This run uses the ASAP7 PDK with modified .lib files. The gates' delay, capacitance and power values were changed, so the results differ from those of the original ASAP7. The other PDK files (.lef, .gds, wire RC) are unchanged.

===== config.mk =====
export PLATFORM = asap7
export DESIGN_NAME = fir_inverse_flat
export DESIGN_NICKNAME = d
export VERILOG_FILES = /design/src/rtl/fir_inverse_if.sv /design/src/rtl/fir_inverse.sv /design/src/flat_wrapper.sv
export SDC_FILE = /design/constraint.sdc
export NUM_CORES = 1
export LEC_CHECK = 0
export BUFFER_PORTS_ARGS = -buffer_cell BUFx4_ASAP7_75t_R
export CAP_MARGIN = 25
export CORE_UTILIZATION = 50
export CORNER = WC
export DETAILED_ROUTE_END_ITERATION = 16
export PLACE_DENSITY = 0.71
export SLEW_MARGIN = 10
export SYNTH_ARGS = -nofsm -noshare
export SYNTH_HDL_FRONTEND = slang
export SYNTH_SLANG_ARGS = --single-unit
export WC_NLDM_LIB_FILES = /design/modified/asap7sc7p5t_AO_RVT_SS_nldm_211120.lib /design/modified/asap7sc7p5t_INVBUF_RVT_SS_nldm_220122.lib /design/modified/asap7sc7p5t_OA_RVT_SS_nldm_211120.lib /design/modified/asap7sc7p5t_SIMPLE_RVT_SS_nldm_211120.lib /design/modified/asap7sc7p5t_SEQ_RVT_SS_nldm_220123.lib

===== constraint.sdc =====
# times in ps, capacitances in fF
create_clock -name clk -period 655 [get_ports clk]
set_input_delay 98.25 -clock clk [delete_from_list [all_inputs] [get_ports clk]]
set_output_delay 98.25 -clock clk [all_outputs]
set_load 2 [all_outputs]

===== src/rtl/fir_inverse_if.sv =====
// Sample stream bundle for fir_inverse: y in with in_valid/in_ready, x out with out_valid/out_ready.
// Latency: none, wires only.
// Backpressure: in_ready and out_ready carry the stall in each direction.
// Ports: in_valid, in_ready, y (W), out_valid, out_ready, xout (W).
// The master modport is the side that drives y and accepts xout; the slave modport is the block.
interface fir_inverse_if #(
  parameter int W = 32
);
  logic         in_valid;
  logic         in_ready;
  logic [W-1:0] y;
  logic         out_valid;
  logic         out_ready;
  logic [W-1:0] xout;

  modport master (
    output in_valid, y, out_ready,
    input  in_ready, out_valid, xout
  );

  modport slave (
    input  in_valid, y, out_ready,
    output in_ready, out_valid, xout
  );
endinterface


===== src/rtl/fir_inverse.sv =====
// Inverse of the 5-tap FIR (h = 5,4,3,2,1, mod 2^W): recovers x[n] from y[n] with a shift-add multiply by 1/5.
// Latency: out_valid rises N+1 cycles after the accepting edge (N = W/STEP); one sample in flight.
// Backpressure: in_ready only in IDLE with clr low; xout is held in OUT until out_ready.
// Ports: clk, rst (sync, active-high), clr (history clear, IDLE only),
//        io (fir_inverse_if.slave: in_valid/in_ready/y, out_valid/out_ready/xout), busy (state != IDLE).
module fir_inverse #(
  parameter int           W      = 32,
  parameter int           STEP   = 1,
  parameter logic [W-1:0] INV_H0 = 32'hCCCCCCCD
) (
  input  logic           clk,
  input  logic           rst,
  input  logic           clr,
  fir_inverse_if.slave   io,
  output logic           busy
);

  localparam int N  = W / STEP;
  localparam int CW = (N > 1) ? $clog2(N) : 1;
  localparam logic [CW-1:0] LAST = CW'(N - 1);

  typedef enum logic [1:0] {
    S_IDLE,
    S_SUB,
    S_MUL,
    S_OUT
  } state_t;

  state_t        state;
  state_t        state_nxt;

  logic [W-1:0]  ycap;
  logic [W-1:0]  x1, x2, x3, x4;
  logic [W-1:0]  rsh;     // residual, pre-shifted to the weight of the next multiplier bit
  logic [W-1:0]  mreg;    // remaining multiplier bits, lsb = next bit to retire
  logic [W-1:0]  acc;
  logic [CW-1:0] cnt;
  logic [W-1:0]  xout_q;

  logic [W-1:0]  r_sub;
  logic [W-1:0]  acc_nxt;
  logic          in_rdy;
  logic          out_vld;
  logic          last_mul;

  // Residual after removing the contribution of the four previous outputs.
  always_comb begin
    r_sub = ycap - (x1 << 2) - ((x2 << 1) + x2) - (x3 << 1) - x4;
  end

  // STEP partial products per cycle; everything wraps at W bits.
  always_comb begin
    acc_nxt = acc;
    for (int j = 0; j < STEP; j++) begin
      if (mreg[j]) begin
        acc_nxt = acc_nxt + (rsh << j);
      end
    end
  end

  assign last_mul = (cnt == LAST);

  // Next state and handshake outputs.
  always_comb begin
    state_nxt = state;
    in_rdy    = 1'b0;
    out_vld   = 1'b0;
    case (state)
      S_IDLE: begin
        in_rdy = ~clr;
        if (io.in_valid && !clr) begin
          state_nxt = S_SUB;
        end
      end
      S_SUB: begin
        state_nxt = S_MUL;
      end
      S_MUL: begin
        if (last_mul) begin
          state_nxt = S_OUT;
        end
      end
      S_OUT: begin
        out_vld = 1'b1;
        if (io.out_ready) begin
          state_nxt = S_IDLE;
        end
      end
      default: begin
        state_nxt = S_IDLE;
      end
    endcase
  end

  always_ff @(posedge clk) begin
    if (rst) begin
      state <= S_IDLE;
    end else begin
      state <= state_nxt;
    end
  end

  always_ff @(posedge clk) begin
    if (rst) begin
      ycap   <= '0;
      x1     <= '0;
      x2     <= '0;
      x3     <= '0;
      x4     <= '0;
      rsh    <= '0;
      mreg   <= '0;
      acc    <= '0;
      cnt    <= '0;
      xout_q <= '0;
    end else begin
      case (state)
        S_IDLE: begin
          if (clr) begin
            x1 <= '0;
            x2 <= '0;
            x3 <= '0;
            x4 <= '0;
          end else if (io.in_valid) begin
            ycap <= io.y;
          end
        end
        S_SUB: begin
          rsh  <= r_sub;
          mreg <= INV_H0;
          acc  <= '0;
          cnt  <= '0;
        end
        S_MUL: begin
          acc  <= acc_nxt;
          rsh  <= rsh << STEP;
          mreg <= mreg >> STEP;
          cnt  <= cnt + 1'b1;
          // History moves only here, so an output stall cannot shift it twice.
          if (last_mul) begin
            xout_q <= acc_nxt;
            x1     <= acc_nxt;
            x2     <= x1;
            x3     <= x2;
            x4     <= x3;
          end
        end
        default: begin
        end
      endcase
    end
  end

  assign io.in_ready  = in_rdy;
  assign io.out_valid = out_vld;
  assign io.xout      = xout_q;
  assign busy         = (state != S_IDLE);

endmodule


===== src/flat_wrapper.sv =====
// flat-port wrapper written by rule: the top's interface ports become plain ports
module fir_inverse_flat 
#(
  parameter int           W      = 32,
  parameter int           STEP   = 1,
  parameter logic [W-1:0] INV_H0 = 32'hCCCCCCCD
)
  (clk, rst, clr, busy, io_in_valid, io_y, io_out_ready, io_in_ready, io_out_valid, io_xout);
  fir_inverse_if #(.W(W)) io_i ();
  input  logic clk;
  input  logic rst;
  input  logic clr;
  output logic busy;
  input wire logic [$bits(io_i.in_valid)-1:0] io_in_valid;
  input wire logic [$bits(io_i.y)-1:0] io_y;
  input wire logic [$bits(io_i.out_ready)-1:0] io_out_ready;
  output wire logic [$bits(io_i.in_ready)-1:0] io_in_ready;
  output wire logic [$bits(io_i.out_valid)-1:0] io_out_valid;
  output wire logic [$bits(io_i.xout)-1:0] io_xout;
  assign io_i.in_valid = io_in_valid;
  assign io_i.y = io_y;
  assign io_i.out_ready = io_out_ready;
  assign io_in_ready = io_i.in_ready;
  assign io_out_valid = io_i.out_valid;
  assign io_xout = io_i.xout;
  fir_inverse #(.W(W), .STEP(STEP), .INV_H0(INV_H0)) u_core (.clk(clk), .rst(rst), .clr(clr), .io(io_i), .busy(busy));
endmodule

===== asap7_excerpts/config.mk =====
# From asap7/config.mk (excerpt)
# A value set with ?= is a default, which the design's own settings replace.
export DONT_USE_CELLS          = *x1p*_ASAP7* *xp*_ASAP7*
export DONT_USE_CELLS          += SDF* ICG*
export MIN_ROUTING_LAYER       ?= M2
export MIN_CLK_ROUTING_LAYER   ?= M4
export MAX_ROUTING_LAYER       ?= M7

===== asap7_excerpts/tech.lef =====
# From asap7/lef/asap7_tech_1x_201209.lef (excerpt)
LAYER M2
  TYPE ROUTING ;
  DIRECTION HORIZONTAL ;
  WIDTH 0.018 ;
  PITCH 0.045 0.036 ;
END M2
LAYER M3
  TYPE ROUTING ;
  DIRECTION VERTICAL ;
  PITCH 0.036 ;
  WIDTH 0.018 ;
END M3
LAYER M4
  TYPE ROUTING ;
  DIRECTION HORIZONTAL ;
  PITCH 0.048 ;
  WIDTH 0.024 ;
END M4
LAYER M5
  TYPE ROUTING ;
  DIRECTION VERTICAL ;
  PITCH 0.048 ;
  WIDTH 0.024 ;
END M5
LAYER M6
  TYPE ROUTING ;
  DIRECTION HORIZONTAL ;
  PITCH 0.064 ;
  WIDTH 0.032 ;
END M6
LAYER M7
  TYPE ROUTING ;
  DIRECTION VERTICAL ;
  PITCH 0.064 ;
  WIDTH 0.032 ;
  TYPE ROUTING ;
  DIRECTION VERTICAL ;
END M7
# From asap7/lef/asap7sc7p5t_28_R_1x_220121a.lef (excerpt)
SITE asap7sc7p5t
  CLASS CORE ;
  SIZE 0.054 BY 0.270 ;
END asap7sc7p5t

===== asap7_excerpts/setRC.tcl =====
# From asap7/setRC.tcl (excerpt)
# kohm/um and fF/um, for estimates until the routed wires are extracted.
set_layer_rc -layer M2 -resistance 4.62311E-02 -capacitance 1.84542E-01
set_layer_rc -layer M3 -resistance 3.63251E-02 -capacitance 1.53955E-01
set_layer_rc -layer M4 -resistance 2.03083E-02 -capacitance 1.89434E-01
set_layer_rc -layer M5 -resistance 1.93005E-02 -capacitance 1.71593E-01
set_layer_rc -layer M6 -resistance 1.18619E-02 -capacitance 1.76146E-01
set_layer_rc -layer M7 -resistance 1.25311E-02 -capacitance 1.47030E-01
set_wire_rc -signal -resistance 3.23151E-02 -capacitance 1.73323E-01
set_wire_rc -clock -resistance 5.13971E-02 -capacitance 1.44549E-01

===== asap7_excerpts/modified/cells.lib =====
/* Modified .lib (not the original ASAP7 values) */
/* An excerpt, not the whole library; the values are the modified ones that the flow read. It holds,
   for a selection of cell families, the type with the most total area after synthesis (run 1). Some
   cells of the worst setup path after layout (run 1) are included. Delay tables are given for some
   arcs of that path, cut to the rows and columns near its slews and loads. Of an arc's conditions,
   only those that set its delay on the path are kept. Further tables are examples, with their first
   few index points only. All files have the units and conditions of the first. Other cells,
   attributes and tables are omitted. */
/* /design/modified/asap7sc7p5t_AO_RVT_SS_nldm_211120.lib (modified) */
library (asap7sc7p5t_AO_RVT_SS_nldm_211120) {
  delay_model : table_lookup;
  capacitive_load_unit (1,ff);
  leakage_power_unit : "1pW";
  time_unit : "1ps";
  voltage_unit : "1V";
  input_threshold_pct_fall : 50;
  input_threshold_pct_rise : 50;
  nom_voltage : 0.63;
  output_threshold_pct_fall : 50;
  output_threshold_pct_rise : 50;
  slew_lower_threshold_pct_fall : 10;
  slew_lower_threshold_pct_rise : 10;
  slew_upper_threshold_pct_fall : 90;
  slew_upper_threshold_pct_rise : 90;
  lu_table_template (delay_template_7x7_x1) {
    variable_1 : input_net_transition;
    variable_2 : total_output_net_capacitance;
  }
  cell (AO21x1_ASAP7_75t_R) {
    area : 0.08748;
    leakage_power () {
      value : 1308.37;
    }
    pin (Y) {
      direction : output;
      function : "(A1 * A2) + (B)";
      max_capacitance : 46.08;
    }
    pin (A1) {
      direction : input;
      capacitance : 0.40646;
    }
    pin (A2) {
      direction : input;
      capacitance : 0.417319;
    }
    pin (B) {
      direction : input;
      capacitance : 0.418021;
    }
  }
  cell (AO33x2_ASAP7_75t_R) {
    area : 0.1458;
    pin (Y) {
      direction : output;
      function : "(A1 * A2 * A3) + (B1 * B2 * B3)";
      max_capacitance : 92.16;
      timing () {
        related_pin : "B1";
        timing_sense : positive_unate;
        timing_type : combinational;
        when : "(A1 * A2 * !A3 * B2 * B3)";
        cell_rise (delay_template_7x7_x1) {
          index_1 ("10, 20, 40");
          index_2 ("1.44, 2.88, 5.76");
          values ( \
            "27.7944, 32.3919, 39.8055", \
            "29.569, 34.1435, 41.6076", \
            "33.694, 38.2508, 45.705" \
          );
        }
      }
    }
    pin (A1) {
      direction : input;
      capacitance : 0.361155;
    }
    pin (A2) {
      direction : input;
      capacitance : 0.312108;
    }
    pin (A3) {
      direction : input;
      capacitance : 0.338732;
    }
    pin (B1) {
      direction : input;
      capacitance : 0.387219;
    }
    pin (B2) {
      direction : input;
      capacitance : 0.341591;
    }
    pin (B3) {
      direction : input;
      capacitance : 0.357975;
    }
  }
}
/* /design/modified/asap7sc7p5t_INVBUF_RVT_SS_nldm_220122.lib (modified) */
library (asap7sc7p5t_INVBUF_RVT_SS_nldm_211120) {
  lu_table_template (delay_template_7x7_x1) {
    variable_1 : input_net_transition;
    variable_2 : total_output_net_capacitance;
  }
  cell (BUFx2_ASAP7_75t_R) {
    area : 0.0729;
    leakage_power () {
      value : 1320.13;
    }
    pin (Y) {
      direction : output;
      function : "A";
      max_capacitance : 92.16;
    }
    pin (A) {
      direction : input;
      capacitance : 0.49637;
    }
  }
  cell (BUFx3_ASAP7_75t_R) {
    area : 0.08748;
    pin (Y) {
      direction : output;
      function : "A";
      max_capacitance : 92.16;
      timing () {
        related_pin : "A";
        timing_sense : positive_unate;
        timing_type : combinational;
        cell_fall (delay_template_7x7_x1) {
          index_1 ("20, 40, 80");
          index_2 ("1.44, 2.88, 5.76");
          values ( \
            "25.8743, 28.7896, 33.6521", \
            "31.8537, 34.7468, 39.6277", \
            "40.9652, 44.1357, 49.2303" \
          );
        }
      }
    }
    pin (A) {
      direction : input;
      capacitance : 0.575953;
    }
  }
  cell (INVx1_ASAP7_75t_R) {
    area : 0.04374;
    leakage_power () {
      value : 424.295;
    }
    pin (Y) {
      direction : output;
      function : "!A";
      max_capacitance : 46.08;
    }
    pin (A) {
      direction : input;
      capacitance : 0.538252;
    }
  }
  cell (INVx2_ASAP7_75t_R) {
    area : 0.05832;
    pin (Y) {
      direction : output;
      function : "!A";
      max_capacitance : 92.16;
      timing () {
        related_pin : "A";
        timing_sense : negative_unate;
        timing_type : combinational;
        cell_rise (delay_template_7x7_x1) {
          index_1 ("20, 40, 80");
          index_2 ("1.44, 2.88, 5.76");
          values ( \
            "10.2453, 13.766, 20.3548", \
            "13.5637, 18.4905, 25.6768", \
            "17.9185, 24.7441, 34.8633" \
          );
        }
      }
    }
    pin (A) {
      direction : input;
      capacitance : 1.0317;
    }
  }
}
/* /design/modified/asap7sc7p5t_OA_RVT_SS_nldm_211120.lib (modified) */
library (asap7sc7p5t_OA_RVT_SS_nldm_211120) {
  lu_table_template (delay_template_7x7_x1) {
    variable_1 : input_net_transition;
    variable_2 : total_output_net_capacitance;
  }
  power_lut_template (power_template_7x7_x1) {
    variable_1 : input_transition_time;
    variable_2 : total_output_net_capacitance;
  }
  cell (OA211x2_ASAP7_75t_R) {
    area : 0.11664;
    pin (Y) {
      direction : output;
      function : "(A1 * B * C) + (A2 * B * C)";
      max_capacitance : 92.16;
      timing () {
        related_pin : "C";
        timing_sense : positive_unate;
        timing_type : combinational;
        when : "(A1 * A2 * B)";
        cell_fall (delay_template_7x7_x1) {
          index_1 ("20, 40");
          index_2 ("1.44, 2.88, 5.76");
          values ( \
            "36.1535, 39.9287, 45.8119", \
            "40.6072, 44.3612, 50.2716" \
          );
        }
      }
    }
    pin (A1) {
      direction : input;
      capacitance : 0.38464;
    }
    pin (A2) {
      direction : input;
      capacitance : 0.409193;
    }
    pin (B) {
      direction : input;
      capacitance : 0.310201;
    }
    pin (C) {
      direction : input;
      capacitance : 0.318883;
    }
  }
  cell (OA21x2_ASAP7_75t_R) {
    area : 0.10206;
    leakage_power () {
      value : 1996.54;
    }
    pin (Y) {
      direction : output;
      function : "(A1 * B) + (A2 * B)";
      max_capacitance : 92.16;
      internal_power () {
        related_pin : "B";
        when : "(!A1 * A2)";
        rise_power (power_template_7x7_x1) {
          index_1 ("5, 10");
          index_2 ("1.44, 2.88, 5.76");
          values ( \
            "0.118382, 0.123583, 0.128428", \
            "0.116726, 0.121743, 0.126672" \
          );
        }
      }
    }
    pin (A1) {
      direction : input;
      capacitance : 0.436054;
    }
    pin (A2) {
      direction : input;
      capacitance : 0.461485;
    }
    pin (B) {
      direction : input;
      capacitance : 0.451867;
    }
  }
}
/* /design/modified/asap7sc7p5t_SIMPLE_RVT_SS_nldm_211120.lib (modified) */
library (asap7sc7p5t_SIMPLE_RVT_SS_nldm_211120) {
  lu_table_template (delay_template_7x7_x1) {
    variable_1 : input_net_transition;
    variable_2 : total_output_net_capacitance;
  }
  power_lut_template (power_template_7x7_x1) {
    variable_1 : input_transition_time;
    variable_2 : total_output_net_capacitance;
  }
  cell (AND2x2_ASAP7_75t_R) {
    area : 0.08748;
    leakage_power () {
      value : 2145.54;
    }
    pin (Y) {
      direction : output;
      function : "(A * B)";
      max_capacitance : 92.16;
    }
    pin (A) {
      direction : input;
      capacitance : 0.375897;
    }
    pin (B) {
      direction : input;
      capacitance : 0.411926;
    }
  }
  cell (AND4x1_ASAP7_75t_R) {
    area : 0.10206;
    pin (Y) {
      direction : output;
      function : "(A * B * C * D)";
      max_capacitance : 46.08;
      timing () {
        related_pin : "A";
        timing_sense : positive_unate;
        timing_type : combinational;
        cell_rise (delay_template_7x7_x1) {
          index_1 ("20, 40, 80");
          index_2 ("0.72, 1.44");
          values ( \
            "37.8856, 43.6679", \
            "43.0538, 48.7702", \
            "51.7134, 57.6219" \
          );
        }
      }
    }
    pin (A) {
      direction : input;
      capacitance : 0.464571;
    }
    pin (B) {
      direction : input;
      capacitance : 0.42919;
    }
    pin (C) {
      direction : input;
      capacitance : 0.42614;
    }
    pin (D) {
      direction : input;
      capacitance : 0.442244;
    }
  }
  cell (FAx1_ASAP7_75t_R) {
    area : 0.20412;
    leakage_power () {
      value : 2672.89;
    }
    pin (CON) {
      direction : output;
      function : "(!A * !B) + (!A * !CI) + (!B * !CI)";
      max_capacitance : 46.08;
      internal_power () {
        related_pin : "CI";
        when : "(!A * B)";
        rise_power (power_template_7x7_x1) {
          index_1 ("5, 10");
          index_2 ("0.72, 1.44, 2.88");
          values ( \
            "0.113181, 0.113584, 0.114115", \
            "0.112491, 0.113188, 0.113851" \
          );
        }
      }
    }
    pin (SN) {
      direction : output;
      function : "(A * B * !CI) + (A * !B * CI) + (!A * B * CI) + (!A * !B * !CI)";
      max_capacitance : 46.08;
      timing () {
        related_pin : "B";
        timing_sense : non_unate;
        timing_type : combinational;
        cell_fall (delay_template_7x7_x1) {
          index_1 ("20, 40");
          index_2 ("0.72, 1.44");
          values ( \
            "42.0693, 57.5262", \
            "45.9828, 61.366" \
          );
        }
      }
    }
    pin (A) {
      direction : input;
      capacitance : 1.32832;
    }
    pin (B) {
      direction : input;
      capacitance : 1.45342;
    }
    pin (CI) {
      direction : input;
      capacitance : 1.10292;
    }
  }
  cell (NAND2x1_ASAP7_75t_R) {
    area : 0.08748;
    leakage_power () {
      value : 826.119;
    }
    pin (Y) {
      direction : output;
      function : "(!A) + (!B)";
      max_capacitance : 46.08;
    }
    pin (A) {
      direction : input;
      capacitance : 0.758417;
    }
    pin (B) {
      direction : input;
      capacitance : 0.758044;
    }
  }
  cell (NAND2x2_ASAP7_75t_R) {
    area : 0.1458;
    pin (Y) {
      direction : output;
      function : "(!A) + (!B)";
      max_capacitance : 92.16;
      timing () {
        related_pin : "B";
        timing_sense : negative_unate;
        timing_type : combinational;
        cell_fall (delay_template_7x7_x1) {
          index_1 ("10, 20");
          index_2 ("2.88, 5.76");
          values ( \
            "11.6588, 16.9068", \
            "14.3489, 19.5991" \
          );
        }
      }
    }
    pin (A) {
      direction : input;
      capacitance : 1.4688;
    }
    pin (B) {
      direction : input;
      capacitance : 1.56698;
    }
  }
  cell (NOR2x1_ASAP7_75t_R) {
    area : 0.08748;
    leakage_power () {
      value : 689.79;
    }
    pin (Y) {
      direction : output;
      function : "(!A * !B)";
      max_capacitance : 46.08;
      timing () {
        related_pin : "A";
        timing_sense : negative_unate;
        timing_type : combinational;
        cell_rise (delay_template_7x7_x1) {
          index_1 ("5, 10, 20");
          index_2 ("0.72, 1.44");
          values ( \
            "10.4585, 13.9461", \
            "11.6826, 15.196", \
            "13.8017, 17.3413" \
          );
        }
      }
    }
    pin (A) {
      direction : input;
      capacitance : 0.73336;
    }
    pin (B) {
      direction : input;
      capacitance : 0.74541;
    }
  }
  cell (OR3x1_ASAP7_75t_R) {
    area : 0.08748;
    leakage_power () {
      value : 564.818;
    }
    pin (Y) {
      direction : output;
      function : "(A) + (B) + (C)";
      max_capacitance : 46.08;
    }
    pin (A) {
      direction : input;
      capacitance : 0.433851;
    }
    pin (B) {
      direction : input;
      capacitance : 0.403613;
    }
    pin (C) {
      direction : input;
      capacitance : 0.404025;
    }
  }
  cell (OR5x1_ASAP7_75t_R) {
    area : 0.11664;
    pin (Y) {
      direction : output;
      function : "(A) + (B) + (C) + (D) + (E)";
      max_capacitance : 46.08;
      timing () {
        related_pin : "C";
        timing_sense : positive_unate;
        timing_type : combinational;
        cell_fall (delay_template_7x7_x1) {
          index_1 ("5, 10, 20, 40");
          index_2 ("0.72, 1.44, 2.88");
          values ( \
            "59.1634, 65.4064, 75.2559", \
            "60.0821, 66.3157, 76.1761", \
            "61.7136, 67.9312, 77.762", \
            "64.6917, 70.9279, 80.766" \
          );
        }
      }
    }
    pin (A) {
      direction : input;
      capacitance : 0.381616;
    }
    pin (B) {
      direction : input;
      capacitance : 0.343444;
    }
    pin (C) {
      direction : input;
      capacitance : 0.342223;
    }
    pin (D) {
      direction : input;
      capacitance : 0.343234;
    }
    pin (E) {
      direction : input;
      capacitance : 0.372619;
    }
  }
  cell (XOR2x2_ASAP7_75t_R) {
    area : 0.16038;
    leakage_power () {
      value : 2073.66;
    }
    pin (Y) {
      direction : output;
      function : "(A * !B) + (!A * B)";
      max_capacitance : 92.16;
      timing () {
        related_pin : "B";
        timing_sense : negative_unate;
        timing_type : combinational;
        when : "A";
        cell_rise (delay_template_7x7_x1) {
          index_1 ("10, 20");
          index_2 ("1.44, 2.88, 5.76");
          values ( \
            "51.2547, 57.4121, 68.0302", \
            "54.8905, 61.053, 71.6617" \
          );
        }
      }
    }
    pin (A) {
      direction : input;
      capacitance : 0.660859;
    }
    pin (B) {
      direction : input;
      capacitance : 0.702902;
    }
  }
}
/* /design/modified/asap7sc7p5t_SEQ_RVT_SS_nldm_220123.lib (modified) */
library (asap7sc7p5t_SEQ_RVT_SS_nldm_220123) {
  lu_table_template (delay_template_7x7) {
    variable_1 : input_net_transition;
    variable_2 : total_output_net_capacitance;
  }
  power_lut_template (passive_power_template_7x1) {
    variable_1 : input_transition_time;
  }
  cell (DFFHQNx1_ASAP7_75t_R) {
    area : 0.2916;
    leakage_power () {
      value : 1416.71;
    }
    pin (QN) {
      direction : output;
      function : "IQN";
      max_capacitance : 46.08;
      timing () {
        related_pin : "CLK";
        timing_sense : non_unate;
        timing_type : rising_edge;
        cell_fall (delay_template_7x7) {
          index_1 ("5, 10, 20");
          index_2 ("1.44, 2.88");
          values ( \
            "61.0287, 71.3602", \
            "62.4575, 72.7994", \
            "65.3163, 75.6507" \
          );
        }
      }
    }
    pin (CLK) {
      direction : input;
      capacitance : 0.437705;
      internal_power () {
        when : "(!D * !QN)";
        fall_power (passive_power_template_7x1) {
          index_1 ("5, 10");
          values ( \
            "0.469354, 0.467167" \
          );
        }
      }
    }
    pin (D) {
      direction : input;
      capacitance : 0.514231;
    }
    ff (IQN,IQNN) {
      clocked_on : "CLK";
      next_state : "!D";
    }
  }
}

The following results are with the modified .lib, not the original.
# Word-level counts from Yosys, hierarchy flattened
# Index checks and enable logic that the tools add are counted.
# W data, S select, Z words.
[classes]
eq_ne = 8
add_sub_neg = 7
div = 0
mul = 0
shifts = 0
mux = 20
bitwise = 1
reduce_logical = 10
n_lt_le_gt_ge = 0
[op_table]
columns = ["op", "n"]
rows = [
  ["$pmux W32 S2", 7],
  ["$mux W32", 6],
  ["$sub A32 B32 Y32", 4],
  ["$add A32 B32 Y32", 2],
  ["$pmux W5 S2", 1],
  ["$reduce_and A3 Y1", 3],
  ["$pmux W2 S4", 1],
  ["$mux W2", 3],
  ["$reduce_bool A2 Y1", 3],
  ["$add A5 B1 Y5 const B", 1],
  ["$eq A5 B5 Y1 const B", 1],
  ["$eq A2 B2 Y1 const B", 2],
  ["$ne A2 B1 Y1 const B", 2],
  ["$ne A2 B2 Y1 const B", 2],
  ["$eq A2 B1 Y1 const B", 1],
  ["$logic_not A2 Y1", 1],
  ["$mux W1", 2],
  ["$reduce_and A2 Y1", 1],
  ["$logic_and A1 B1 Y1", 1],
  ["$logic_not A1 Y1", 1],
  ["$not A1 Y1", 1],
]
[totals]
latchBits = 0
memories = 0
rom_bits = 0
reg_bits = 295
output_inout_bits = 35
ramBits = 0
elab_cells = 57
input_bits = 37

# Logic depth before layout (Yosys ltp)
# Gate-level depths: netlist (run 1).
[depth]
depth_word = 5
depth_mapped = 18
ltp_nobuf = 17

# Worst setup path before layout (run 1)
# OpenSTA, ideal clock, no wires.
[synth_timing]
path_type = "flip-flop to flip-flop"
start = "register u_core.x2[2]"
end = "register u_core.rsh[21]"
setup_slack_ps = 1.6
required_time_ps = 634.0
t_arrival_ps = 632.5
period_less_slack_ps = 653.4
setup_ps = 21.0
path_buffers = 1
path_stages_with_launch = 18
cell_sequence = "DFFHQNx1 > INVx1 > FAx1 > INVx1 > FAx1 > FAx1 > XNOR2x2 > AND4x1 > OA21x2 > AO33x2 > AO221x2 > NAND2x2 > OA21x2 > AND2x4 > OA21x2 > XNOR2x1 > AO222x2 > BUFx6f"
[synth_via]
elab_chain_cells = 5
[synth_lines]
columns = ["element", "line", "rtl"]
rows = [
  ["start, declared", "fir_inverse.sv:33", "logic [W-1:0] x1, x2, x3, x4;"],
  ["start signal, assigned", "fir_inverse.sv:107", "x2 <= '0;"],
  ["start signal, assigned", "fir_inverse.sv:120", "x2 <= '0;"],
  ["start signal, assigned", "fir_inverse.sv:142", "x2 <= x1;"],
  ["$add A32 B32 Y32", "fir_inverse.sv:48", "r_sub = ycap - (x1 << 2) - ((x2 << 1) + x2) - (x3 << 1) - x4;"],
  ["$sub A32 B32 Y32 (3 in a row)", "fir_inverse.sv:48", ""],
  ["$pmux W32 S2", "fir_inverse.sv:116", "case (state)"],
  ["end signal, assigned", "fir_inverse.sv:128", "rsh <= r_sub;"],
  ["end signal, assigned", "fir_inverse.sv:135", "rsh <= rsh << STEP;"],
  ["end, declared", "fir_inverse.sv:34", "logic [W-1:0] rsh;"],
]
# No other way between the ends.
# A chain may end at the register's enable or synchronous reset.

# Worst setup path in the final report (run 1)
[layout_timing]
start = "register u_core.x2[5]"
end = "register u_core.rsh[31]"
# Same word-level chain as after synthesis.

# The excerpt's cells in the synthesized netlist (run 1)
[synth_cell_usage]
columns = ["cell", "n", "area_um2"]
rows = [
  ["DFFHQNx1", 295, 86.022],
  ["FAx1", 118, 24.086],
  ["OA21x2", 212, 21.637],
  ["NOR2x1", 173, 15.134],
  ["INVx1", 344, 15.047],
  ["BUFx2", 196, 14.288],
  ["NAND2x1", 157, 13.734],
  ["OA211x2", 109, 12.714],
  ["OR3x1", 141, 12.335],
  ["XOR2x2", 72, 11.547],
  ["AND2x2", 112, 9.798],
  ["AO21x1", 59, 5.161],
  ["AND4x1", 10, 1.021],
  ["BUFx3", 4, 0.350],
  ["AO33x2", 1, 0.146],
  ["NAND2x2", 1, 0.146],
  ["OR5x1", 1, 0.117],
  ["types not in the excerpt (31)", 422, 55.200],
  ["total", 2427, 298.482],
]

# Cell delays on the worst setup path of the routed design (run 1)
# Extracted parasitics: loads include the wires, and delays are computed at the effective capacitance, not at the whole load.
[layout_path_start]
path_type = "flip-flop to flip-flop"
launch_clk_at_ps = 108.6
[layout_arcs]
columns = ["cell", "arc", "edges", "wire_delay_in_ps", "in_slew_ps", "output_load_fF", "arc_delay_ps"]
rows = [
  ["DFFHQNx1", "CLK->QN", "rise->fall", 0.0, 18.0, 2.16, 69.8],
  ["INVx2", "A->Y", "fall->rise", 0.2, 38.4, 3.11, 18.5],
  ["FAx1", "B->SN", "rise->fall", 0.4, 22.5, 0.58, 39.5],
  ["INVx1", "A->Y", "fall->rise", 0.0, 24.5, 1.37, 14.9],
  ["FAx1", "A->SN", "rise->fall", 0.1, 18.8, 1.41, 57.0],
  ["FAx1", "A->CON", "fall->rise", 0.1, 50.4, 2.10, 41.0],
  ["FAx1", "CON->SN", "rise->fall", 0.0, 63.5, 0.61, 19.0],
  ["BUFx3", "A->Y", "fall->fall", 0.0, 28.2, 2.48, 30.4],
  ["XOR2x2", "B->Y", "fall->rise", 0.1, 13.9, 1.82, 54.2],
  ["AND4x1", "A->Y", "rise->rise", 0.2, 23.5, 0.57, 37.6],
  ["OA21x2", "B->Y", "rise->rise", 0.1, 18.3, 1.73, 21.5],
  ["AO33x2", "B1->Y", "rise->rise", 0.1, 13.1, 1.29, 27.8],
  ["AO221x2", "C->Y", "rise->rise", 0.2, 15.3, 1.61, 21.4],
  ["NAND2x2", "B->Y", "rise->fall", 0.1, 15.9, 2.93, 13.2],
  ["OA21x2", "A2->Y", "fall->fall", 0.4, 16.9, 2.73, 26.3],
  ["OA31x2", "A3->Y", "fall->fall", 0.6, 15.0, 2.69, 26.0],
  ["OR5x1", "C->Y", "fall->fall", 0.4, 16.4, 0.41, 58.4],
  ["OA211x2", "C->Y", "fall->fall", 0.0, 20.0, 0.79, 34.4],
  ["AOI21x1", "A2->Y", "fall->rise", 0.1, 12.5, 0.55, 10.1],
]
[layout_capture]
t_arrival_ps = 733.1
required_time_ps = 737.3
setup_slack_ps = 4.2

The following results are with the modified .lib, not the original.
==> impl_metrics.csv, run 1 <==
group,metric,value,unit
logic_synthesis,synthArstFlopShare,0,%
place,placed_area,300,um2
logic_synthesis,seq_area_frac_synth,28.8,%
global_route,grt_pass1_wl,9160,um
cts,clock-sinks,295,
logic_synthesis,synth_xor_area_share,8.16,%
floorplan,coreArea,592,um2
logic_synthesis,synth_cells,2427,
detailed_routing,routed_wl,5750,um
timing,rsz0062_at_grt,"yes",
place,gp_congestion,0.588,
floorplan,fp.dieW,26.4,um
cts,clk_path_buf_depth,3,
detailed_routing,vias_per_cell,7.66,
critical_path,critPathMaxFanout,4,
logic_synthesis,synth_comb_area_leader,"simple AND/OR/NAND/NOR gates",
logic_synthesis,synth_area_leaders,"DFFHQNx1, FAx1, OA21x2, NOR2x1, INVx1",
finish,diodes,0,
floorplan,fp.dieH,26.4,um
logic_synthesis,netlist.area_leader.share,28.8,%
cts,cts_root_buf,"BUFx8",
floorplan,rows,90,
floorplan,io_pins,72,
logic_synthesis,synth_top_cell_by_area,"DFFHQNx1",
global_route,overflow,0,
finish,layout_common_cells,"INVx1, DFFHQNx1, OA21x2",
place,port_buffers,71,
logic_synthesis,synth-adder-area-share,10.8,%
critical_path,crit_required,737,ps
timing,post-route-period-util,99.4,%
floorplan,dieArea,699,um2
place,dpl.hpwl,4110,um
critical_path,cp.arrival,733,ps
cts,cts_tree,"built",
detailed_routing,detail-route-antenna-nets,0,
finish,design_area,310,um2
cts,cts.htree.levels,1,
timing,finalWorstSetupSlack,4.19,ps
power_and_ir_drop,power_leakage,2920,nW
critical_path,worstSetupPathType,"flip-flop to flip-flop",
logic_synthesis,synth-compound-area-share,20.3,%
timing,fin_crit,651,ps
finish,layout-drive-gt1-share,37.9,%
critical_path,end_kind,"flip-flop",
detailed_routing,drt-initial-drc-count,485,
cts,cts.reportedPaths.clkPinSlew,20,ps
logic_synthesis,synthFlopType,"DFFHQNx1",
detailed_routing,dr.pass1.iters,7,
timing,skew,12.8,ps
timing,worst_slew_pin_slew,276,ps
logic_synthesis,avgSynthCellArea,0.123,um2
global_route,grt_max_degree,87,
logic_synthesis,syn_nets,2582,
global_route,grt_usage,9.77,%
detailed_routing,drc,0,
timing,max_freq,1540,MHz
logic_synthesis,synthSimpleGateAreaFrac,21.9,%
hold_path,hold_class,"input pin to flip-flop",
timing,setup_viol,0,
global_route,grt_pass1_vias,18108,
cts,clock_latency,111,ps
timing,maxSlewViolCount,0,
power_and_ir_drop,cellPowerDensity,3150,mW/mm2
logic_synthesis,synthDistinctLibCells,48,
timing,relSlewSlack,13.8,%
cts,numCtsBuffers,19,
floorplan,start_util,50.4,%
logic_synthesis,ys_ff_latch,295,
finish,final_common_cell,"INVx1",
finish,nNetsFinal,2529,
logic_synthesis,synth_warnings,1,
timing,hold_viol,0,
detailed_routing,vias,19669,
finish,area_delta_synth_final,3.82,%
detailed_routing,wire_per_inst,2.24,um
finish,nFillCells,2965,
critical_path,critPathLaunchType,"flip-flop",
flow_run,drv_cap,0,
logic_synthesis,syn_area,298,um2
place,pre_cts_ws,-13.1,ps
run_status,status,"finished clean",
power_and_ir_drop,irDropWorstVdd,1.91,mV
layer usage:
layer  global-route usage (%)  routed length (um)  share of wire (%)
M7                          0                   0                  0
M6                          0                   0                  0
M5                       1.26                  90                1.6
M4                       1.72                 556                9.7
M3                       19.3                2750                 48
M2                       25.3                2350                 41
through the flow:
step	total power, mW	setup TNS (ps)	utilization, %	instances	hold WS, ps
2_1_floorplan	0.639	0	-	2427	65.8
6_report	0.976	0	52.4	2567	15.2
5_1_grt	1.00	-20.8	52.4	2567	11.0
3_5_place_dp	0.657	-13.1	50.7	2515	68.5
4_1_cts	0.977	0	52.1	2551	2.57
3_3_place_gp	0.655	-7.56	50.7	2515	68.2
report_power, final:
group	internal, mW	total, mW	leakage, nW	switching, mW
registers	0.455	0.468	340	0.0122
clock network	0.174	0.329	108	0.155
logic	0.0903	0.180	2470	0.0872
total	0.719	0.976	2920	0.254
final timing paths:
| check | from | end | slack (ps) | cells after the start |
|---|---|---|---|---|
| max | u_core.x2[5] | u_core.rsh[31] | 4 | 17 |
| min | io_out_ready | u_core.state[1] | 15 | 2 |
| max reg2reg | u_core.x2[5] | u_core.rsh[31] | 4 | 17 |
| min reg2reg | u_core.mreg[24] | u_core.mreg[23] | 66 | 2 |
cells by family (layout without fill, tap and decap cells):
logic type / after synthesis / count (layout)
DFF: 295 / 295
adders and majority gates: 179 / 179
AOI/OAI and AO/OA: 525 / 525
buffers and inverters: 545 / 505
and+or+nand+nor: 732 / 732
xor gates and xnor gates: 151 / 151
worst max-delay path: stages, from the launching register on:
cell and delay [ps]:
DFFHQNx1 70, INVx2 19, FAx1 40, INVx1 15, FAx1 57, FAx1 60
BUFx3 30, XOR2x2 54, AND4x1 38, OA21x2 22, AO33x2 28, AO221x2 21
NAND2x2 13, OA21x2 26, OA31x2 26, OR5x1 58, OA211x2 34, AOI21x1 10
state kept, by name, summed over array words and instances (netlist names), 32 cells and up:
name	count
u_core.mreg	32
u_core.x1	32
u_core.x3	32
u_core.x4	32
u_core.io.xout	32
u_core.rsh	32
u_core.ycap	32
u_core.acc	32
u_core.x2	32
timing repair:
action                                 4_1_cts  5_1_grt
setup endpoints to repair                    5       12
setup buffers                                2       15
endpoints found under the hold margin        0        1
gates resized for setup                      1        1
hold buffers                                 0        1
pin swaps                                    6       18
cell type report:
cell class / instances / area, um2 / area share (%)
clock inverters: 7 / 1.37 / 0.442
well taps: 180 / 5.25 / 1.69
flip-flops and latches: 295 / 86.1 / 27.8
repair buffers: 127 / 12.7 / 4.11
multi-input cells: 1587 / 183 / 58.9
inverters: 344 / 15.1 / 4.87
clock buffers: 27 / 6.72 / 2.17
cells in the mapped netlist (3+ instances only):
cell type / n
AND2x2: 112
AND3x1: 35
AND4x1: 10
AND5x1: 6
AO211x2: 4
AO21x1: 59
AO221x1: 6
AO22x1: 19
AO31x2: 6
AO32x1: 13
AOI211x1: 23
AOI21x1: 27
BUFx2: 196
BUFx3: 4
DFFHQNx1: 295
FAx1: 118
INVx1: 344
MAJx2: 61
NAND2x1: 157
NAND3x1: 7
NOR2x1: 173
NOR3x1: 3
OA211x2: 109
OA21x2: 212
OA31x2: 4
OAI21x1: 18
OAI22x1: 14
OR2x2: 73
OR3x1: 141
OR4x1: 8
XNOR2x1: 8
XNOR2x2: 70
XOR2x2: 72
Note: power is estimated with default switching activity, not from simulation.
==> run 2: changes to the inputs <==
--- a/config.mk
+++ b/config.mk
@@ -11,6 +11,8 @@
 export CORNER = WC
 export DETAILED_ROUTE_END_ITERATION = 16
 export PLACE_DENSITY = 0.71
+export REMOVE_ABC_BUFFERS = 1
+export SETUP_SLACK_MARGIN = 50.0
 export SLEW_MARGIN = 10
 export SYNTH_ARGS = -nofsm -noshare
 export SYNTH_HDL_FRONTEND = slang
The following results are with the modified .lib, not the original.
==> impl_metrics.csv, run 2 (synthesized netlist as in run 1, its figures left out) <==
group,metric,value,unit
run_status,status,"complete, but fails checks",
run_status,violations,"slew limit",
timing,worst_slew_pin_slew,344,ps
critical_path,critPathMaxFanout,4,
finish,layout-drive-gt1-share,38.5,%
finish,area_delta_synth_final,4.38,%
critical_path,end_kind,"flip-flop",
finish,nNetsFinal,2546,
floorplan,fp.dieH,26.4,um
finish,diodes,0,
detailed_routing,drt-initial-drc-count,500,
cts,cts.htree.levels,1,
finish,design_area,312,um2
cts,cts_tree,"built",
detailed_routing,detail-route-antenna-nets,0,
floorplan,dieArea,699,um2
global_route,grt_usage,9.70,%
timing,post-route-period-util,96.4,%
global_route,grt_pass1_vias,18590,
floorplan,io_pins,72,
global_route,overflow,0,
cts,cts.reportedPaths.clkPinSlew,20,ps
timing,rsz0062_at_grt,"yes",
finish,fin_cells,2583,
cts,clk_path_buf_depth,3,
finish,regArea,86.1,um2
timing,setup_viol,0,
power_and_ir_drop,power.total,0.993,mW
detailed_routing,dr.pass1.iters,4,
flow_run,drv_cap,0,
finish,layout_common_cells,"INVx1, DFFHQNx1, OA21x2",
cts,clock-sinks,295,
timing,finalWorstSetupSlack,23.8,ps
finish,multiInputGateArea,183,um2
critical_path,slowest_delay,67,ps
global_route,grt_max_degree,114,
place,placed_cells,2517,
cts,numCtsBuffers,19,
detailed_routing,wire_per_inst,2.19,um
detailed_routing,vias_per_cell,7.60,
detailed_routing,drc,0,
critical_path,worstSetupPathType,"flip-flop to flip-flop",
place,dpl.hpwl,3940,um
timing,skew,11.0,ps
critical_path,crit_required,745,ps
place,pre_cts_ws,-15.2,ps
timing,hold_viol,0,
timing,relSlewSlack,-7.51,%
critical_path,crit_top_cell,"FAx1",
power_and_ir_drop,irDropWorstVdd,1.39,mV
critical_path,crit_path_top_delay_cell,"FAx1",
floorplan,coreArea,592,um2
critical_path,crit_chain,"INVx1 > FAx1 > INVx1 > FAx1 > FAx1 > XOR2x2 > AND4x1 > OA21x2 > AO33x2 > AO221x2 > NAND2x2 > OA21x2 > OA31x2 > OR5x1 > OA211x2 > AOI21x1",
floorplan,fp.dieW,26.4,um
power_and_ir_drop,power_leakage,2960,nW
timing,fin_crit,631,ps
global_route,grt_pass1_wl,9170,um
place,gp_congestion,0.577,
cts,clock_latency,110,ps
critical_path,cp.arrival,721,ps
critical_path,critPathLaunchType,"flip-flop",
floorplan,start_util,50.4,%
power_and_ir_drop,cellPowerDensity,3190,mW/mm2
floorplan,rows,90,
finish,final_util,52.6,%
detailed_routing,routed_wl,5660,um
timing,max_freq,1580,MHz
place,placed_area,300,um2
hold_path,hold_class,"input pin to flip-flop",
finish,final_common_cell,"INVx1",
cts,cts_root_buf,"BUFx8",
place,port_buffers,71,
cts,cts-hold-fix-buffers,0,
timing,maxSlewViolCount,35,
finish,nFillCells,2951,
detailed_routing,vias,19643,
## run 2: cell count changes in the layout (fill, tap and decap cells not counted), sizes merged
cell,before,now
BUF,154,170
CKINVDC,3,1
INV,348,350
## run 2: final cells by class
class / count / area share (%)
clock buffers: 26 / 2.27
multi-input cells: 1587 / 58.7
flip-flops and latches: 295 / 27.6
well taps: 180 / 1.68
repair buffers: 144 / 4.59
inverters: 344 / 4.87
clock inverters: 7 / 0.276
## run 2: worst paths after layout
| path | startpoint | to | slack, ps | cells after the start |
|---|---|---|---|---|
| setup / recovery | u_core.x3[4] | u_core.rsh[31] | 24 | 16 |
| hold / removal | io_out_ready | u_core.state[1] | 14 | 2 |
| setup reg to reg | u_core.x3[4] | u_core.rsh[31] | 24 | 16 |
| hold reg to reg | u_core.io.xout[6] | u_core.io.xout[6] | 70 | 2 |
## run 2: stage by stage
step                setup TNS, ps  hold slack, ps
floorplan                 -106772            65.8
global placement            -7.56            68.1
detailed placement          -15.7            69.3
CTS                             0            9.86
global route                    0            5.44
finish                          0            14.4
## run 2: timing repair
action                                  4_1_cts  5_1_grt
resized for setup                             8        5
endpoints found under the setup margin       25       24
setup buffers                                21       12
pin swaps                                    48       32
## run 2: layer usage
layer	vias up	wire (um)	GRT usage (%)
M4	76	442	1.53
M2	11104	2280	23.8
M7	-	0	0
M1	7500	-	-
M6	0	0	0
M5	0	79	1.21
M3	963	2860	20.4
## run 2: critical path, delay by kind of cell (launching register included)
family                     cells  cell delay [ps]
and+or+nand+nor                3              114
adders and majority gates      3              167
AOI/OAI and AO/OA              7              167
buffers and inverters          2               29
xor gates and xnor gates       1               66
DFF                            1               67
## run 2: power breakdown
group          total (mW)  internal [mW]  switching (mW)
clock network       0.340          0.185           0.155
logic               0.184         0.0934          0.0885
registers           0.469          0.455          0.0129
==> run 3: changes to the inputs <==
--- a/config.mk
+++ b/config.mk
@@ -5,12 +5,14 @@
 export SDC_FILE = /design/constraint.sdc
 export NUM_CORES = 1
 export LEC_CHECK = 0
+export ABC_AREA = 1
 export BUFFER_PORTS_ARGS = -buffer_cell BUFx4_ASAP7_75t_R
 export CAP_MARGIN = 25
+export CORE_MARGIN = 1
 export CORE_UTILIZATION = 50
 export CORNER = WC
 export DETAILED_ROUTE_END_ITERATION = 16
-export PLACE_DENSITY = 0.71
+export PLACE_DENSITY = 0.69
 export REMOVE_ABC_BUFFERS = 1
 export SETUP_SLACK_MARGIN = 50.0
 export SLEW_MARGIN = 10
==> constraint.sdc (replaced) <==
# times in ps, capacitances in fF
create_clock -name clk -period 800 [get_ports clk]
set_input_delay 120 -clock clk [delete_from_list [all_inputs] [get_ports clk]]
set_output_delay 120 -clock clk [all_outputs]
set_load 2 [all_outputs]
The following results are with the modified .lib, not the original.
==> impl_metrics.csv, run 3 <==
group,metric,value,unit
detailed_routing,dr.pass1.iters,6,
critical_path,critPathLaunchType,"flip-flop",
logic_synthesis,syn_area,294,um2
timing,hold_viol,0,
timing,max_freq,1750,MHz
power_and_ir_drop,power_leakage,2340,nW
run_status,status,"complete, but fails checks",
global_route,grt_pass1_wl,9030,um
logic_synthesis,avgSynthCellArea,0.116,um2
cts,cts.reportedPaths.clkPinSlew,19,ps
power_and_ir_drop,cellPowerDensity,5760,mW/mm2
timing,maxSlewViolCount,11,
finish,area_delta_synth_final,0.919,%
critical_path,slowest_delay,71,ps
place,gp_congestion,0.586,
timing,setup_viol,0,
detailed_routing,wire_per_inst,2.18,um
global_route,overflow,0,
floorplan,start_util,50.5,%
finish,final_common_cell,"INVx1",
timing,relSlewSlack,-1.00,%
logic_synthesis,netlist.area_leader.share,29.3,%
critical_path,worstSetupStartpoint,"u_core.x2[12]",
floorplan,rows,89,
detailed_routing,vias_per_cell,7.40,
cts,postCtsSetupRepairBufs,0,
detailed_routing,vias,19079,
timing,rsz0062_at_grt,"no",
logic_synthesis,synth_most_common_cell,"INVx1",
timing,post-route-period-util,71.3,%
logic_synthesis,synth_cells,2527,
flow_run,drv_cap,0,
detailed_routing,drt-initial-drc-count,494,
critical_path,critPathTopFamily,"adder cells",
cts,cts.htree.levels,1,
cts,cts_tree,"built",
timing,finalWorstSetupSlack,230,ps
timing,worst_slew_pin_slew,323,ps
finish,fin_cells,2579,
logic_synthesis,ys_ff_latch,295,
logic_synthesis,ys_top_cells_by_count,"INVx1, DFFHQNx1, NOR2x1, AO21x1, BUFx2",
place,placed_cells,2545,
global_route,grt_pass1_vias,17700,
critical_path,cp.depth,17,
cts,numCtsBuffers,19,
floorplan,io_pins,72,
logic_synthesis,seq_area_frac_synth,29.3,%
global_route,grt_max_degree,101,
hold_path,hold_class,"input pin to flip-flop",
cts,clock_latency,110,ps
place,dpl.hpwl,4070,um
critical_path,cp-endpoint,"u_core.rsh[14]",
floorplan,dieArea,688,um2
logic_synthesis,synthDistinctLibCells,34,
finish,diodes,0,
finish,nNetsFinal,2543,
critical_path,end_kind,"flip-flop",
timing,skew,12.7,ps
critical_path,rrSetupSlack,230,ps
critical_path,crit_chain,"INVx1 > FAx1 > INVx1 > FAx1 > FAx1 > NOR2x1 > INVx1 > AND2x2 > AND2x2 > INVx1 > NOR2x1 > AND2x2 > INVx1 > OAI21x1 > XOR2x2 > AOI21x1 > NOR2x1",
critical_path,path_buf_inv,5,
critical_path,rr_endpoint,"u_core.rsh[14]",
cts,clock-sinks,295,
detailed_routing,drc,0,
logic_synthesis,synth_top_cell_by_area,"DFFHQNx1",
place,placed_area,288,um2
cts,cts_resized,0,
critical_path,crit_required,886,ps
floorplan,coreArea,581,um2
power_and_ir_drop,irDropWorstVdd,2.23,mV
place,port_buffers,71,
cts,clk_path_buf_depth,3,
run_status,violations,"slew limit",
critical_path,critPathMaxFanout,4,
timing,fin_crit,570,ps
finish,nFillCells,3078,
critical_path,worstSetupPathType,"flip-flop to flip-flop",
logic_synthesis,synthArstFlopShare,0,%
cts,cts-hold-fix-buffers,0,
place,pre_cts_ws,236,ps
finish,layout_common_cells,"INVx1, DFFHQNx1, NOR2x1",
critical_path,cp.arrival,656,ps
floorplan,fp.dieW,26.2,um
critical_path,reg2reg_from,"u_core.x2[12]",
finish,layout-drive-gt1-share,20.5,%
timing,tns,0,ps
detailed_routing,detail-route-antenna-nets,0,
logic_synthesis,synth_warnings,1,
logic_synthesis,synth_area_leaders,"DFFHQNx1, FAx1, INVx1, NOR2x1, AOI21x1",
detailed_routing,routed_wl,5620,um
critical_path,crit_top_cell,"INVx1",
floorplan,fp.dieH,26.2,um
critical_path,crit_path_top_delay_cell,"FAx1",
critical_path,reg2reg_depth,17,
finish,design_area,296,um2
global_route,grt_usage,9.75,%
cts,cts_root_buf,"BUFx8",
logic_synthesis,synthFlopType,"DFFHQNx1",
-- run 3: cell count changes after synthesis, sizes merged, moves of 79 or more --
cell	delta
AO21	+171
AOI21	+148
INV	+175
OR3	-86
OA21	-142
NOR2	+79
-- run 3: logic make-up (layout without fill, tap and decap cells) --
family | count (synthesis) | count (layout) | share of synthesized area (%)
and+or+nand+nor | 519 | 519 | 15.7
xor gates and xnor gates | 65 | 65 | 3.55
adders and majority gates | 120 | 120 | 8.29
DFF | 295 | 295 | 29.3
buffers and inverters | 767 | 641 | 14.6
AOI/OAI and AO/OA | 761 | 761 | 28.6
-- run 3: how the worst min path moves through the flow --
| stage | from | endpoint | slack, ps | cells after the start |
|---|---|---|---|---|
| 2_1_floorplan | u_core.io.xout[0] | u_core.io.xout[0] | 53 | 1 |
| 3_3_place_gp | u_core.io.xout[0] | u_core.io.xout[0] | 55 | 1 |
| 3_5_place_dp | u_core.io.xout[0] | u_core.io.xout[0] | 56 | 1 |
| 4_1_cts | io_out_ready | u_core.state[1] | 44 | 3 |
| 5_1_grt | io_out_ready | u_core.state[1] | 43 | 3 |
| 6_report | io_out_ready | u_core.state[1] | 51 | 3 |
-- run 3: power breakdown --
part | switching, mW | internal (mW) | leakage (nW)
Clock | 0.127 | 0.164 | 122
Sequential | 0.0263 | 0.420 | 352
Combinational | 0.544 | 0.424 | 1870
-- run 3: final cells by class --
type                            instances  area (um2)  area share [%]
Clock buffer                           25        7.49            2.53
Multi-Input combinational cell       1465         165            55.6
Tap cell                              178        5.19            1.75
Clock inverter                          9       0.977           0.330
Timing Repair Buffer                   88        9.14            3.09
Sequential cell                       295        86.0            29.0
Inverter                              519        22.8            7.70
-- run 3: layer usage --
layer	vias up	track usage (%)	wire, um	part of all wire, %
M1	7387	-	-	-
M2	10719	25.4	2390	43
M3	903	19.5	2700	48
M4	70	1.14	446	7.9
M5	0	1.28	80	1.4
M6	0	0	0	0
M7	-	0	0	0
-- run 3: through the flow --
| step | hold slack [ps] | power (mW) | utilization [%] |
|---|---|---|---|
| final | 50.7 | 1.71 | 51.0 |
| after global routing | 43.5 | 1.78 | 51.0 |
| after CTS | 43.8 | 1.71 | 51.0 |
| after detailed placement | 56.1 | 1.43 | 49.5 |
| after global placement | 54.8 | 1.42 | 49.5 |
| after floorplan | 53.3 | 1.29 | - |
-- run 3: worst min-delay path: stages --
cell and delay, ps:
BUFx4 23, NOR2x1 11, OA21x2 20
